**src/rtl/mux_arb_pkg.sv**
```systemverilog
// Shared definitions for the 4-requester round-robin arbiter that drives the
// select lines of the 4:1 mux.
//   NUM_REQ     : number of requesters (one per mux data input)
//   SEL_W       : width of the mux select / requester index
//   arb_state_t : arbiter state encoding
//   onehot()    : index -> one-hot grant vector
package mux_arb_pkg;

    localparam int unsigned NUM_REQ = 4;
    localparam int unsigned SEL_W   = 2;

    typedef enum logic {
        IDLE,
        GRANT
    } arb_state_t;

    function automatic logic [NUM_REQ-1:0] onehot(input logic [SEL_W-1:0] idx);
        logic [NUM_REQ-1:0] v;
        v      = '0;
        v[idx] = 1'b1;
        return v;
    endfunction

endpackage

```
**src/rtl/mux4_rr_arbiter_rr_pick.sv**
```systemverilog
// Combinational round-robin picker.
//   req         : request vector
//   ptr         : index where the circular search starts
//   exclude_en  : when high, exclude_idx is never picked
//   exclude_idx : index to skip (the current owner on a hand-off)
//   pick        : first eligible requester found from ptr upwards, mod 4
//   any         : high when some eligible requester exists
module rr_pick
    import mux_arb_pkg::*;
(
    input  logic [NUM_REQ-1:0] req,
    input  logic [SEL_W-1:0]   ptr,
    input  logic               exclude_en,
    input  logic [SEL_W-1:0]   exclude_idx,
    output logic [SEL_W-1:0]   pick,
    output logic               any
);

    logic [SEL_W-1:0] idx;

    always_comb begin
        pick = '0;
        any  = 1'b0;
        idx  = '0;
        for (int unsigned k = 0; k < NUM_REQ; k++) begin
            // Index arithmetic is SEL_W wide, so the search wraps naturally.
            idx = ptr + SEL_W'(k);
            if (!any && req[idx] && !(exclude_en && (idx == exclude_idx))) begin
                pick = idx;
                any  = 1'b1;
            end
        end
    end

endmodule

```
**src/rtl/mux4_rr_arbiter.sv**
```systemverilog
// Round-robin arbiter sharing a 4:1 mux between four requesters. Requester i
// owns mux input di; sel drives the mux select lines (sel[1]->s1, sel[0]->s0).
// An owner holding the grant for MAX_HOLD cycles while someone else waits is
// preempted (MAX_HOLD = 0 disables preemption).
//   clk      : system clock, all state changes on its rising edge
//   rst      : synchronous active-high reset
//   req      : request vector, req[i] held high while requester i wants di
//   grant    : registered one-hot grant, zero when idle
//   sel      : registered mux select, index of the granted requester
//   busy     : high while a grant is active
//   switch_p : one-cycle pulse when grant takes a new non-zero value
module mux4_rr_arbiter
    import mux_arb_pkg::*;
#(
    parameter int unsigned MAX_HOLD = 8,
    parameter int unsigned CNT_W    = 4
) (
    input  logic       clk,
    input  logic       rst,
    input  logic [3:0] req,
    output logic [3:0] grant,
    output logic [1:0] sel,
    output logic       busy,
    output logic       switch_p
);

    arb_state_t       state;
    logic [SEL_W-1:0] ptr;
    logic [CNT_W-1:0] hold_cnt;

    logic [SEL_W-1:0] pick_ptr;
    logic             pick_excl;
    logic [SEL_W-1:0] pick;
    logic             any;
    logic             at_limit;
    logic             handoff;

    // One picker serves both cases: from IDLE it searches from ptr; while
    // granted it searches from owner+1 with the owner excluded, so "any" is
    // also the "another request is pending" flag used for preemption.
    always_comb begin
        pick_ptr  = ptr;
        pick_excl = 1'b0;
        if (state == GRANT) begin
            pick_ptr  = sel + SEL_W'(1);
            pick_excl = 1'b1;
        end
    end

    rr_pick u_rr_pick (
        .req         (req),
        .ptr         (pick_ptr),
        .exclude_en  (pick_excl),
        .exclude_idx (sel),
        .pick        (pick),
        .any         (any)
    );

    always_comb begin
        at_limit = (MAX_HOLD != 0) && (hold_cnt == CNT_W'(MAX_HOLD - 1));
        handoff  = !req[sel] || (at_limit && any);
    end

    always_ff @(posedge clk) begin
        if (rst) begin
            state    <= IDLE;
            grant    <= '0;
            sel      <= '0;
            busy     <= 1'b0;
            switch_p <= 1'b0;
            ptr      <= '0;
            hold_cnt <= '0;
        end else begin
            switch_p <= 1'b0;
            case (state)
                IDLE: begin
                    if (any) begin
                        grant    <= onehot(pick);
                        sel      <= pick;
                        busy     <= 1'b1;
                        switch_p <= 1'b1;
                        hold_cnt <= '0;
                        state    <= GRANT;
                    end else begin
                        grant <= '0;
                        busy  <= 1'b0;
                    end
                end
                GRANT: begin
                    if (handoff) begin
                        ptr      <= sel + SEL_W'(1);
                        hold_cnt <= '0;
                        if (any) begin
                            grant    <= onehot(pick);
                            sel      <= pick;
                            switch_p <= 1'b1;
                        end else begin
                            grant <= '0;
                            busy  <= 1'b0;
                            state <= IDLE;
                        end
                    end else if (at_limit) begin
                        hold_cnt <= '0;
                    end else if (MAX_HOLD != 0) begin
                        hold_cnt <= hold_cnt + CNT_W'(1);
                    end
                end
                default: begin
                    state <= IDLE;
                    grant <= '0;
                    busy  <= 1'b0;
                end
            endcase
        end
    end

endmodule

```
**config.mk**
```make
export PLATFORM = ihp-sg13g2
export DESIGN_NAME = mux4_rr_arbiter
export DESIGN_NICKNAME = d
export VERILOG_FILES = /design/src/rtl/mux_arb_pkg.sv /design/src/rtl/mux4_rr_arbiter_rr_pick.sv /design/src/rtl/mux4_rr_arbiter.sv
export SDC_FILE = /design/constraint.sdc
export NUM_CORES = 1
export LEC_CHECK = 0
export BUFFER_PORTS_ARGS = -buffer_cell sg13g2_buf_2
export CAP_MARGIN = 0
export CORE_MARGIN = 35
export CORE_UTILIZATION = 44
export CTS_CLUSTER_SIZE = 4
export DETAILED_ROUTE_END_ITERATION = 16
export GPL_TIMING_DRIVEN = 0
export PLACE_DENSITY_LB_ADDON = 0.3
export SLEW_MARGIN = 20
export SYNTH_ARGS = -nofsm -noshare
export SYNTH_HDL_FRONTEND = slang
export SYNTH_SLANG_ARGS = --single-unit
```
**constraint.sdc**
```tcl
create_clock -name clk -period 2.5 [get_ports clk]
set_input_delay 0.5 -clock clk [delete_from_list [all_inputs] [get_ports clk]]
set_output_delay 0.5 -clock clk [all_outputs]
set_load 0.01 [all_outputs]
```
Yosys cells after proc, flatten, opt, wreduce, memory -nomap -nowiden

Index checks and enable logic that the tools add are counted.

Bits of input ports: 6
Bits in registers: 15
Word-level logic and storage cells: 92

Add/subtract/negate cells: 5
Reduce and logical (&&, ||, !) cells: 24
Equality and inequality tests: 8
Bitwise operators: 1
Mux-type cells: 40
$lt $le $gt $ge: 7

Operators with widths:

| operator                                                                      | number |
|---|---|
| 4-bit 2-to-1 mux                                                              | 5 |
| 2-bit by 3-bit less-than comparator with 1-bit output (second input constant) | 6 |
| 1-bit 2-to-1 mux                                                              | 16 |
| 4-bit case mux with 2 select lines                                            | 2 |
| 2-bit 2-to-1 mux                                                              | 7 |
| 1-bit logical AND                                                             | 13 |
| 1-bit binary-select mux with 2-bit select                                     | 5 |
| 2-bit == test                                                                 | 4 |
| 1-bit logical NOT                                                             | 8 |
| 1-bit case mux with 2 select lines                                            | 3 |
| 2-bit by 1-bit adder with 2-bit output (second input constant)                | 2 |
| 2-bit adder (second input constant)                                           | 2 |
| 4-bit by 1-bit adder with 4-bit output (second input constant)                | 1 |
| 4-bit by 3-bit == test with 1-bit output (second input constant)              | 1 |
| 2-bit inequality test (second input constant)                                 | 2 |
| 2-bit case mux with 2 select lines                                            | 1 |
| 2-bit AND reduction                                                           | 2 |
| 1-bit demux with 2-bit select                                                 | 1 |
| 2-bit by 1-bit >= comparator with 1-bit output (second input constant)        | 1 |
| 2-bit by 1-bit inequality test with 1-bit output (second input constant)      | 1 |
| 1-bit logical OR                                                              | 1 |
| 1-bit inverter                                                                | 1 |

Depth between registers and ports, before layout

Gate-level depths: netlist of run 1.

Depth after elaboration: 26
Gate-level depth with buffers: 8
Mapped depth without buffers: 7

Modules after synthesis

From an unflattened synthesis of run 1, not the netlist that was laid out.

Cell total of the unflattened synthesis: 133
Area total of the unflattened synthesis: 2017.5 um^2

By module, submodules not included:

| module          | instances | area each (um^2) | seq. area each (um^2) | cells an instance |
|---|---|---|---|---|
| mux4_rr_arbiter | 1         | 1489.6           | 734.8                 | 91 |
| rr_pick         | 1         | 527.9            | 0.0                   | 42 |

Worst setup path before layout of run 1

OpenSTA, ideal clock, no wires.

Kind: in2reg
Start: in req[2]
End: reg grant[0]
Library setup time: 0.119 ns
Path buffers: 1
Stages on the path: 7
Required time: 2.381 ns
Setup slack: 1.133 ns
Arrival: 1.248 ns
Cells stage by stage: buf_4 -> mux4_1 -> nand2_1 -> nor2_1 -> or2_1 -> nor4_1 -> nand2b_1

Longest elaborated chain between the ends: 23
Elaborated cells between the ends (all ways): 40

RTL lines:

| item                                                                                                                                          | RTL line                                     | source |
|---|---|---|
| from (decl)                                                                                                                                   | mux4_rr_arbiter.sv:20                        | `input logic [3:0] req,` |
| 1-bit binary-select mux with 2-bit select                                                                                                     | mux4_rr_arbiter_rr_pick.sv:28                | `if (!any && req[idx] && !(exclude_en && (idx == exclude_idx))) begin` |
| 1-bit 2-to-1 mux (implied by the code)                                                                                                        | mux4_rr_arbiter_rr_pick.sv:28                |  |
| 1-bit logical AND                                                                                                                             | mux4_rr_arbiter_rr_pick.sv:28                |  |
| 1-bit 2-to-1 mux                                                                                                                              | mux4_rr_arbiter_rr_pick.sv:28                |  |
| 1-bit logical NOT                                                                                                                             | mux4_rr_arbiter_rr_pick.sv:28                |  |
| 1-bit logical AND (2 in a row)                                                                                                                | mux4_rr_arbiter_rr_pick.sv:28                |  |
| 1-bit 2-to-1 mux                                                                                                                              | mux4_rr_arbiter_rr_pick.sv:28                |  |
| 1-bit logical NOT                                                                                                                             | mux4_rr_arbiter_rr_pick.sv:28                |  |
| (+6 left out)                                                                                                                                 | --                                           |  |
| 2-bit 2-to-1 mux                                                                                                                              | mux4_rr_arbiter_rr_pick.sv:28                |  |
| 2-bit by 3-bit less-than comparator with 1-bit output (implied by the code) or 2-bit by 1-bit >= comparator with 1-bit output (tied branches) | mux_arb_pkg.sv:20                            | `v[idx] = 1'b1;` |
| 1-bit logical AND (implied by the code)                                                                                                       | mux_arb_pkg.sv:20                            |  |
| 1-bit 2-to-1 mux (implied by the code)                                                                                                        | mux_arb_pkg.sv:20                            |  |
| 1-bit demux with 2-bit select                                                                                                                 | mux_arb_pkg.sv:20                            |  |
| 4-bit 2-to-1 mux                                                                                                                              | mux4_rr_arbiter.sv:77, mux4_rr_arbiter.sv:93 |  |
| 4-bit 2-to-1 mux                                                                                                                              | mux4_rr_arbiter.sv:90                        | `if (handoff) begin` |
| 4-bit case mux with 2 select lines                                                                                                            | mux4_rr_arbiter.sv:75                        | `case (state)` |
| to (signal assigned)                                                                                                                          | mux4_rr_arbiter.sv:78                        | `grant <= onehot(pick);` |
| to (signal assigned)                                                                                                                          | mux4_rr_arbiter.sv:94                        | `grant <= onehot(pick);` |
| to (decl)                                                                                                                                     | mux4_rr_arbiter.sv:21                        | `output logic [3:0] grant,` |

Several ways; a longest one is shown, not always the timed one. The select of a mux whose other input is x is not followed.
A chain may end at the register's enable or synchronous reset.

Worst setup path in the final report of run 1

Start: reg ptr[1]
End: reg hold_cnt[1]

Longest elaborated chain between the ends: 22
Elaborated cells between the ends (all ways): 43

RTL lines:

| item                                                                                            | RTL line                      | source |
|---|---|---|
| from (decl)                                                                                     | mux4_rr_arbiter.sv:28         | `logic [SEL_W-1:0] ptr;` |
| from (signal assigned)                                                                          | mux4_rr_arbiter.sv:91         | `ptr <= sel + SEL_W'(1);` |
| 2-bit 2-to-1 mux (*)                                                                            | mux4_rr_arbiter.sv:44         | `if (state == GRANT) begin` |
| parallel branches: the longest is 16 deep, another holds 2-bit by 1-bit adder with 2-bit output | --                            |  |
| 1-bit 2-to-1 mux (*)                                                                            | mux4_rr_arbiter_rr_pick.sv:28 |  |
| 1-bit logical AND                                                                               | mux4_rr_arbiter.sv:61         | `handoff = !req[sel] \|\| (at_limit && any);` |
| 1-bit logical OR                                                                                | mux4_rr_arbiter.sv:61         |  |
| 4-bit 2-to-1 mux                                                                                | mux4_rr_arbiter.sv:90         |  |
| 4-bit case mux with 2 select lines                                                              | mux4_rr_arbiter.sv:75         |  |
| to (signal assigned)                                                                            | mux4_rr_arbiter.sv:105        | `hold_cnt <= hold_cnt + CNT_W'(1);` |
| to (decl)                                                                                       | mux4_rr_arbiter.sv:29         | `logic [CNT_W-1:0] hold_cnt;` |

Mark *: on every way between the ends. The select of a mux whose other input is x is not followed.

==> results.json, run 1 <==
{
  "status": "finished clean",
  "finalClockSkew_ns": 0.001796,
  "max_slew.worst_pin.slew_ns": 0.2898,
  "dpl.hpwl_um": 2956,
  "antenna_left": 0,
  "clock-sinks": 15,
  "total_power_uw": 658.1,
  "path_clk_slew_ns": 0.05,
  "synth_seq_area_share_pct": 37.23,
  "die_area_sq_mm": 0.01876,
  "setup_violations": 0,
  "syn_avg_cell_area_sq_um": 14.52,
  "routed-wl-metal3_um": 1514,
  "syn_to_final_growth_pct": 15.72,
  "design.core.area_sq_mm": 0.004035,
  "ir_drop_mv": 2.053,
  "arrival_ns": 1.67,
  "cts_max_level": 2,
  "dp_slack_ns": 0.8473,
  "cts_setup_buffers": 0,
  "fin_tns_setup_ns": 0,
  "synth_area_sq_mm": 0.001974,
  "period_needed_ns": 1.614,
  "io_buffers": 11,
  "fp.dieH_um": 137.0,
  "top_layer_used": "Metal4",
  "required_ns": 2.56,
  "avgViaCountPerCell": 5.891,
  "power.density_mw_per_mm2": 288.1,
  "cts_buffers": 5,
  "taps": 0,
  "wl_metal2_um": 1948,
  "root_buffer": "buf_2",
  "cts_hold_buf": 0,
  "io_pins": 14,
  "ctsLongestPathBuffers": 2,
  "power_frac_comb_pct": 30.0,
  "grt_pass1_vias": 998,
  "wl_metal4_um": 193,
  "end_kind": "register",
  "p_seq_share_pct": 56.0,
  "internal-power_uw": 498.2,
  "antenna_found_initial": 0,
  "rsz0062_at_grt": "false",
  "grt_overflow": 0,
  "netSwitchingFraction_pct": 24.27,
  "fmax_mhz": 619.7,
  "drive_gt1_share_pct": 14.29,
  "worstPathMaxFanout": 8,
  "fp-row-count": 16,
  "drv_fanout": 0,
  "p_switching_uw": 159.7,
  "vias": 1031,
  "grt_max_degree": 9,
  "multi_input_area_sq_mm": 0.001060,
  "synth_cells": 136,
  "regArea_sq_um": 734.8,
  "critPathLaunchType": "register",
  "leakagePower_uw": 0.1178,
  "wl_per_cell_um": 20.89,
  "maxCapViolCount": 0,
  "drt_iter0_drc": 120,
  "n_fill_cell": 238,
  "grt.total_usage_pct": 2.813,
  "dr.pass1.iters": 4,
  "grt_pass1_wl_um": 6062,
  "critical_path_class": "register to register",
  "fin_ws_ns": 0.8864,
  "hold_path_class": "register to register",
  "cts.repair.resized": 0,
  "fin_nets": 182,
  "postRouteWirelength_um": 3656,
  "slew_violations": 0,
  "cts_tree": "built",
  "ys.flop_type": "dfrbpq_1",
  "hold_viol": 0,
  "synth_seq_cells": 15,
  "period_share_pct": 64.54,
  "ys_warn_count": 1,
  "dieWidth_um": 137.0,
  "n_antenna_cell": 0,
  "start_util_pct": 48.92,
  "clk_latency_ns": 0.18,
  "maxSlewHeadroom_pct": 88.44,
  "clockPowerShare_pct": 14.1,
  "drc": 0,
  "place_congestion": 0.4720,
  "ys_types": 29
}
-- cell usage in the layout, fill, tap and decap left out, types with 2 or more instances in the layout --
master     n
or2_1      2
tiehi     15
dfrbpq_1  15
inv_1      4
nor3_1     3
nand2b_1   8
o21ai_1    8
a21oi_1   11
nand3b_1   6
a22oi_1    6
buf_8      5
mux2_1     4
a21o_1     3
nand3_1    7
buf_1     10
nor2b_1   10
buf_2     17
nor2_1    17
nand2_1   14
-- path summary, 6_finish.rpt --
check	startpoint	to	slack (ns)	cells after the start
max	ptr[1]	hold_cnt[1]	0.89	9
min	hold_cnt[3]	hold_cnt[3]	0.28	2
max reg2reg	ptr[1]	hold_cnt[1]	0.89	9
min reg2reg	hold_cnt[3]	hold_cnt[3]	0.28	2
-- routing by layer --
metal	GRT usage, %	vias up
Metal2	7.409	450
Metal5	0	-
Metal4	0.06903	0
Metal1	-	539
Metal3	4.123	42
-- synth_stat cells, drive strengths merged, types with 3 or more instances --
cell	number	area (sq um)
nand3b	6	76.20
mux2	4	72.58
dfrbpq	15	734.8
nand2b	8	72.58
nand2	14	101.6
nor2	17	123.4
nand3	7	63.50
o21ai	8	72.58
inv	3	16.33
a22oi	6	65.09
a21o	3	38.10
a21oi	12	114.3
nor3	3	27.22
nor2b	10	90.72
buf	9	156.0
-- stage by stage --
| step | hold WS (ns) | utilization (%) | instance area [sq um] | instances |
|---|---|---|---|---|
| finish | 0.2808 | 56.61 | 2284 | 175 |
| detailed placement | 0.2684 | 55.35 | 2234 | 169 |
| floorplan | 0.2546 | - | 2076 | 150 |
| global route | 0.3012 | 56.61 | 2284 | 175 |
| global placement | 0.2712 | 53.91 | 2175 | 161 |
| CTS | 0.2839 | 56.61 | 2284 | 175 |
-- final cells by class --
class,instances,area share (%)
Multi-Input combinational cell,108,46.39
Sequential cell,15,32.17
Timing Repair Buffer,19,6.910
Buffer,9,6.831
Tie cell,15,4.766
Clock buffer,5,1.986
Inverter,3,0.7149
Clock inverter,1,0.2383
-- logic make-up (layout without fill, tap and decap cells) --
group	count (synthesis)	count (layout)	share of synthesized area, %
DFF	15	15	37.23
and+or+nand+nor	72	72	31.90
xor gates and xnor gates	2	2	1.471
buffers and inverters	12	37	8.733
other	1	15	0.3677
AOI/OAI and AO/OA	29	29	14.70
muxes	5	5	5.607
-- state kept, by name (all words and copies together) (netlist names) --
register and count:
grant 4, hold_cnt 4, ptr 2, sel 2, busy 1, state 1, switch_p 1
-- critical path: stages (launching register included) --
cell and delay, ns:
dfrbpq_1 0.23, buf_8 0.10, buf_1 0.15, nand3b_1 0.15, a21oi_1 0.12, o21ai_1 0.12
and2_2 0.14, nor3_1 0.26, o21ai_1 0.14, a21oi_1 0.08
-- power by group through the flow --
stage	Clock, uW	Combinational [uW]	Sequential, uW
after global routing	107	218	369
after floorplan	0	142	375
after detailed placement	0	197	373
final	92.7	197	368
after CTS	95.6	197	369
after global placement	0	186	372
(Power assumes the default switching activity.)
==> inputs of run 2 (changes only) <==
--- a/config.mk
+++ b/config.mk
@@ -5,6 +5,7 @@
 export SDC_FILE = /design/constraint.sdc
 export NUM_CORES = 1
 export LEC_CHECK = 0
+export ABC_AREA = 1
 export BUFFER_PORTS_ARGS = -buffer_cell sg13g2_buf_2
 export CAP_MARGIN = 0
 export CORE_MARGIN = 35
==> constraint.sdc (replaced) <==
create_clock -name clk -period 1.7 [get_ports clk]
set_input_delay 0.34 -clock clk [delete_from_list [all_inputs] [get_ports clk]]
set_output_delay 0.34 -clock clk [all_outputs]
set_load 0.01 [all_outputs]
==> run 2 against run 1 <==
Net effect: the flow now finishes with violations (setup timing); register-to-register slack got worse by 0.97 ns; clock skew rose by 0.0056 ns; die area fell by 2.5%; maximum frequency fell by 9.6%; critical path depth rose by 9; sequential share of layout area fell by 3.0 points; setup slack got worse by 0.97 ns; largest power group is now combinational cells; highest routed layer unchanged.
==> results.json, run 2 <==
{
  "status": "complete, but fails checks",
  "violations": "setup timing",
  "die_area_sq_mm": 0.01829,
  "end_kind": "register",
  "critical_path_class": "register to register",
  "drive_gt1_share_pct": 32.54,
  "power_frac_comb_pct": 55.3,
  "dr.pass1.iters": 4,
  "r2r_slack_ns": -0.08,
  "period_needed_ns": 1.784,
  "maxCapViolCount": 0,
  "finalClockSkew_ns": 0.007442,
  "r2r_start": "state",
  "syn_to_final_growth_pct": 34.98,
  "ys_types": 21,
  "dpl.hpwl_um": 2815,
  "path_clk_slew_ns": 0.05,
  "fmax_mhz": 560.4,
  "grt_max_degree": 9,
  "synth_seq_area_share_pct": 39.24,
  "design.core.area_sq_mm": 0.003919,
  "drc": 0,
  "synth_seq_cells": 15,
  "crit_top_cell": "o21ai_1",
  "wl_per_cell_um": 19.66,
  "antenna_found_initial": 0,
  "p_switching_uw": 653.5,
  "cts_max_level": 2,
  "root_buffer": "buf_2",
  "power.density_mw_per_mm2": 699.1,
  "synth_mux_area_share_pct": 0,
  "io_buffers": 13,
  "hold-worst-slack_ns": 0.2979,
  "grt.total_usage_pct": 2.922,
  "period_share_pct": 105.0,
  "clockPowerShare_pct": 7.9,
  "drv_fanout": 0,
  "grt_overflow": 0,
  "clk_latency_ns": 0.19,
  "reg.largest.list": "grant: 4 flops, hold_cnt: 4 flops",
  "clock-sinks": 15,
  "avgViaCountPerCell": 5.321,
  "required_ns": 1.77,
  "regArea_sq_um": 738.5,
  "slowest_delay_ns": 0.21,
  "reg2regPathDepth": 18,
  "rsz0062_at_grt": "true",
  "worstSetupEndpoint": "sel[1]",
  "n_antenna_cell": 0,
  "cts_buffers": 5,
  "hold_depth": 2,
  "yosys.area_share.xor_xnor_pct": 1.550,
  "synth_top_area_share_pct": 39.24,
  "p_seq_share_pct": 36.8,
  "n_fill_cell": 226,
  "dieWidth_um": 135.2,
  "antenna_left": 0,
  "r2r_end": "sel[1]",
  "synth.most_common_cell": "nand2_1",
  "ys_warn_count": 1,
  "yosys.area_share.simple_pct": 36.53,
  "hold_path_class": "register to register",
  "multi_input_area_sq_mm": 0.001052,
  "critPathLaunchType": "register",
  "synth_cells": 144,
  "drt_iter0_drc": 85,
  "ys.flop_type": "dfrbpq_1",
  "cp_slowest_cell": "dfrbpq_2",
  "leakagePower_uw": 0.09751,
  "synth_area_leader_cell": "dfrbpq_1",
  "grt_pass1_wl_um": 6004,
  "io_pins": 14,
  "taps": 0,
  "synth_compound_area_share_pct": 13.57,
  "vias": 1112,
  "setup_violations": 5,
  "cp_cell_sequence": "buf_8, nand2_2, o21ai_1, buf_8, buf_16, nand2_2, o21ai_1, buf_2, o21ai_1, nor2_2, buf_2, nand3_1, buf_1, nor2_1, nor2b_2, inv_2, nand3_1, a21oi_2",
  "final_cells": 209,
  "hold_viol": 0,
  "synthTopCellsByArea": "dfrbpq_1 39%, nand2_1 12%, nand3_1 7.8%, a21oi_1 7.3%, o21ai_1 6.3%",
  "fp.dieH_um": 135.2,
  "ctsLongestPathBuffers": 2,
  "crit_start": "state",
  "grt_pass1_vias": 1060,
  "fin_nets": 216,
  "maxSlewHeadroom_pct": 90.55,
  "synth_area_sq_mm": 0.001872,
  "max_slew.worst_pin.slew_ns": 0.2369,
  "final_cell_mix": "24 x buf_1, 23 x buf_2, 22 x nand2_1, 18 x nand2_2, 16 x nand3_1",
  "synth_common_cells": "32 x nand2_1, 16 x nand3_1, 15 x a21oi_1, 15 x dfrbpq_1",
  "ir_drop_mv": 6.286,
  "fin_tns_setup_ns": -0.2899,
  "slew_violations": 0,
  "dp_cells": 173,
  "cts_tree": "built",
  "postLayoutCoreUtil_pct": 64.49,
  "postRouteWirelength_um": 4108,
  "syn_avg_cell_area_sq_um": 13.00,
  "place_congestion": 0.4823,
  "netSwitchingFraction_pct": 36.99,
  "arrival_ns": 1.85,
  "worstPathMaxFanout": 8,
  "start_util_pct": 47.78,
  "fp-row-count": 16,
  "fin_ws_ns": -0.08436,
  "synth_comb_area_leader": "simple AND/OR/NAND/NOR gates",
  "layout_commonest_cell": "buf_1",
  "internal-power_uw": 1113
}
## run 2: cell count changes after synthesis, moves of 5 or more
cell and delta:
nor2b_1 -7, nand2_1 +18, nand2b_1 -5, o21ai_1 +5
a22oi_1 -6, inv_1 +9, nand3b_1 -5, nand2_2 +8
nand3_1 +9
## run 2: cell type report
| type | count | share of cell area [%] |
|---|---|---|
| multi-input cells | 111 | 41.64 |
| flip-flops and latches | 15 | 29.22 |
| repair buffers | 46 | 17.95 |
| tie cells | 15 | 4.307 |
| inverters | 14 | 3.374 |
| clock buffers | 5 | 1.795 |
| plain buffers | 2 | 1.508 |
| clock inverters | 1 | 0.2154 |
## run 2: stage by stage
stage	power [uW]	instance area (sq um)	setup WS (ns)
6_report	1767	2527	-0.08436
5_1_grt	1887	2527	-0.1984
4_1_cts	1574	2301	0.01760
3_5_place_dp	1314	2107	-0.4794
3_3_place_gp	1287	2092	-0.08173
2_1_floorplan	1139	1974	0.1305
## run 2: what timing repair did
action	in CTS	in global routing
setup buffers	15	18
hold endpoints to repair	0	0
setup endpoints to repair	15	13
pin swaps	13	19
hold buffers	0	0
gates resized for setup	14	23
## run 2: per-layer routing
metal   GRT usage [%]  wire length, um  vias to the layer above
Metal5              0                0                        -
Metal3          4.722             1689                       27
Metal4              0              129                        0
Metal1              -                -                      596
Metal2          7.228             2289                      489
## run 2: kinds of logic (layout without fill, tap and decap cells)
kind of cell | after synthesis | in the layout
AND/OR/NAND/NOR | 81 | 81
buffers and inverters | 17 | 68
XOR/XNOR | 2 | 2
other | 1 | 15
AO/OA/AOI/OAI | 28 | 28
flip-flops | 15 | 15
## run 2: power by group through the flow
stage,combinational (uW),clock (uW),sequential [uW]
floorplan,483,0,656
detailed placement,661,0,652
global route,1070,161,655
global placement,638,0,649
finish,977,140,650
CTS,781,145,648
## run 2: worst min-delay path by stage
| stage | slack [ns] | to | start |
|---|---|---|---|
| 6_report | 0.30 | busy | busy |
| 5_1_grt | 0.32 | busy | busy |
| 3_5_place_dp | 0.29 | busy | busy |
| 2_1_floorplan | 0.28 | ptr[1] | ptr[1] |
| 4_1_cts | 0.30 | busy | busy |
| 3_3_place_gp | 0.28 | busy | busy |
## run 2: worst max-delay path, delay by kind of cell (launching register included)
family | cells | cell delay (ns)
buf+inv | 7 | 0.62
simple gates | 7 | 0.56
compound gates | 4 | 0.29
flops | 1 | 0.21
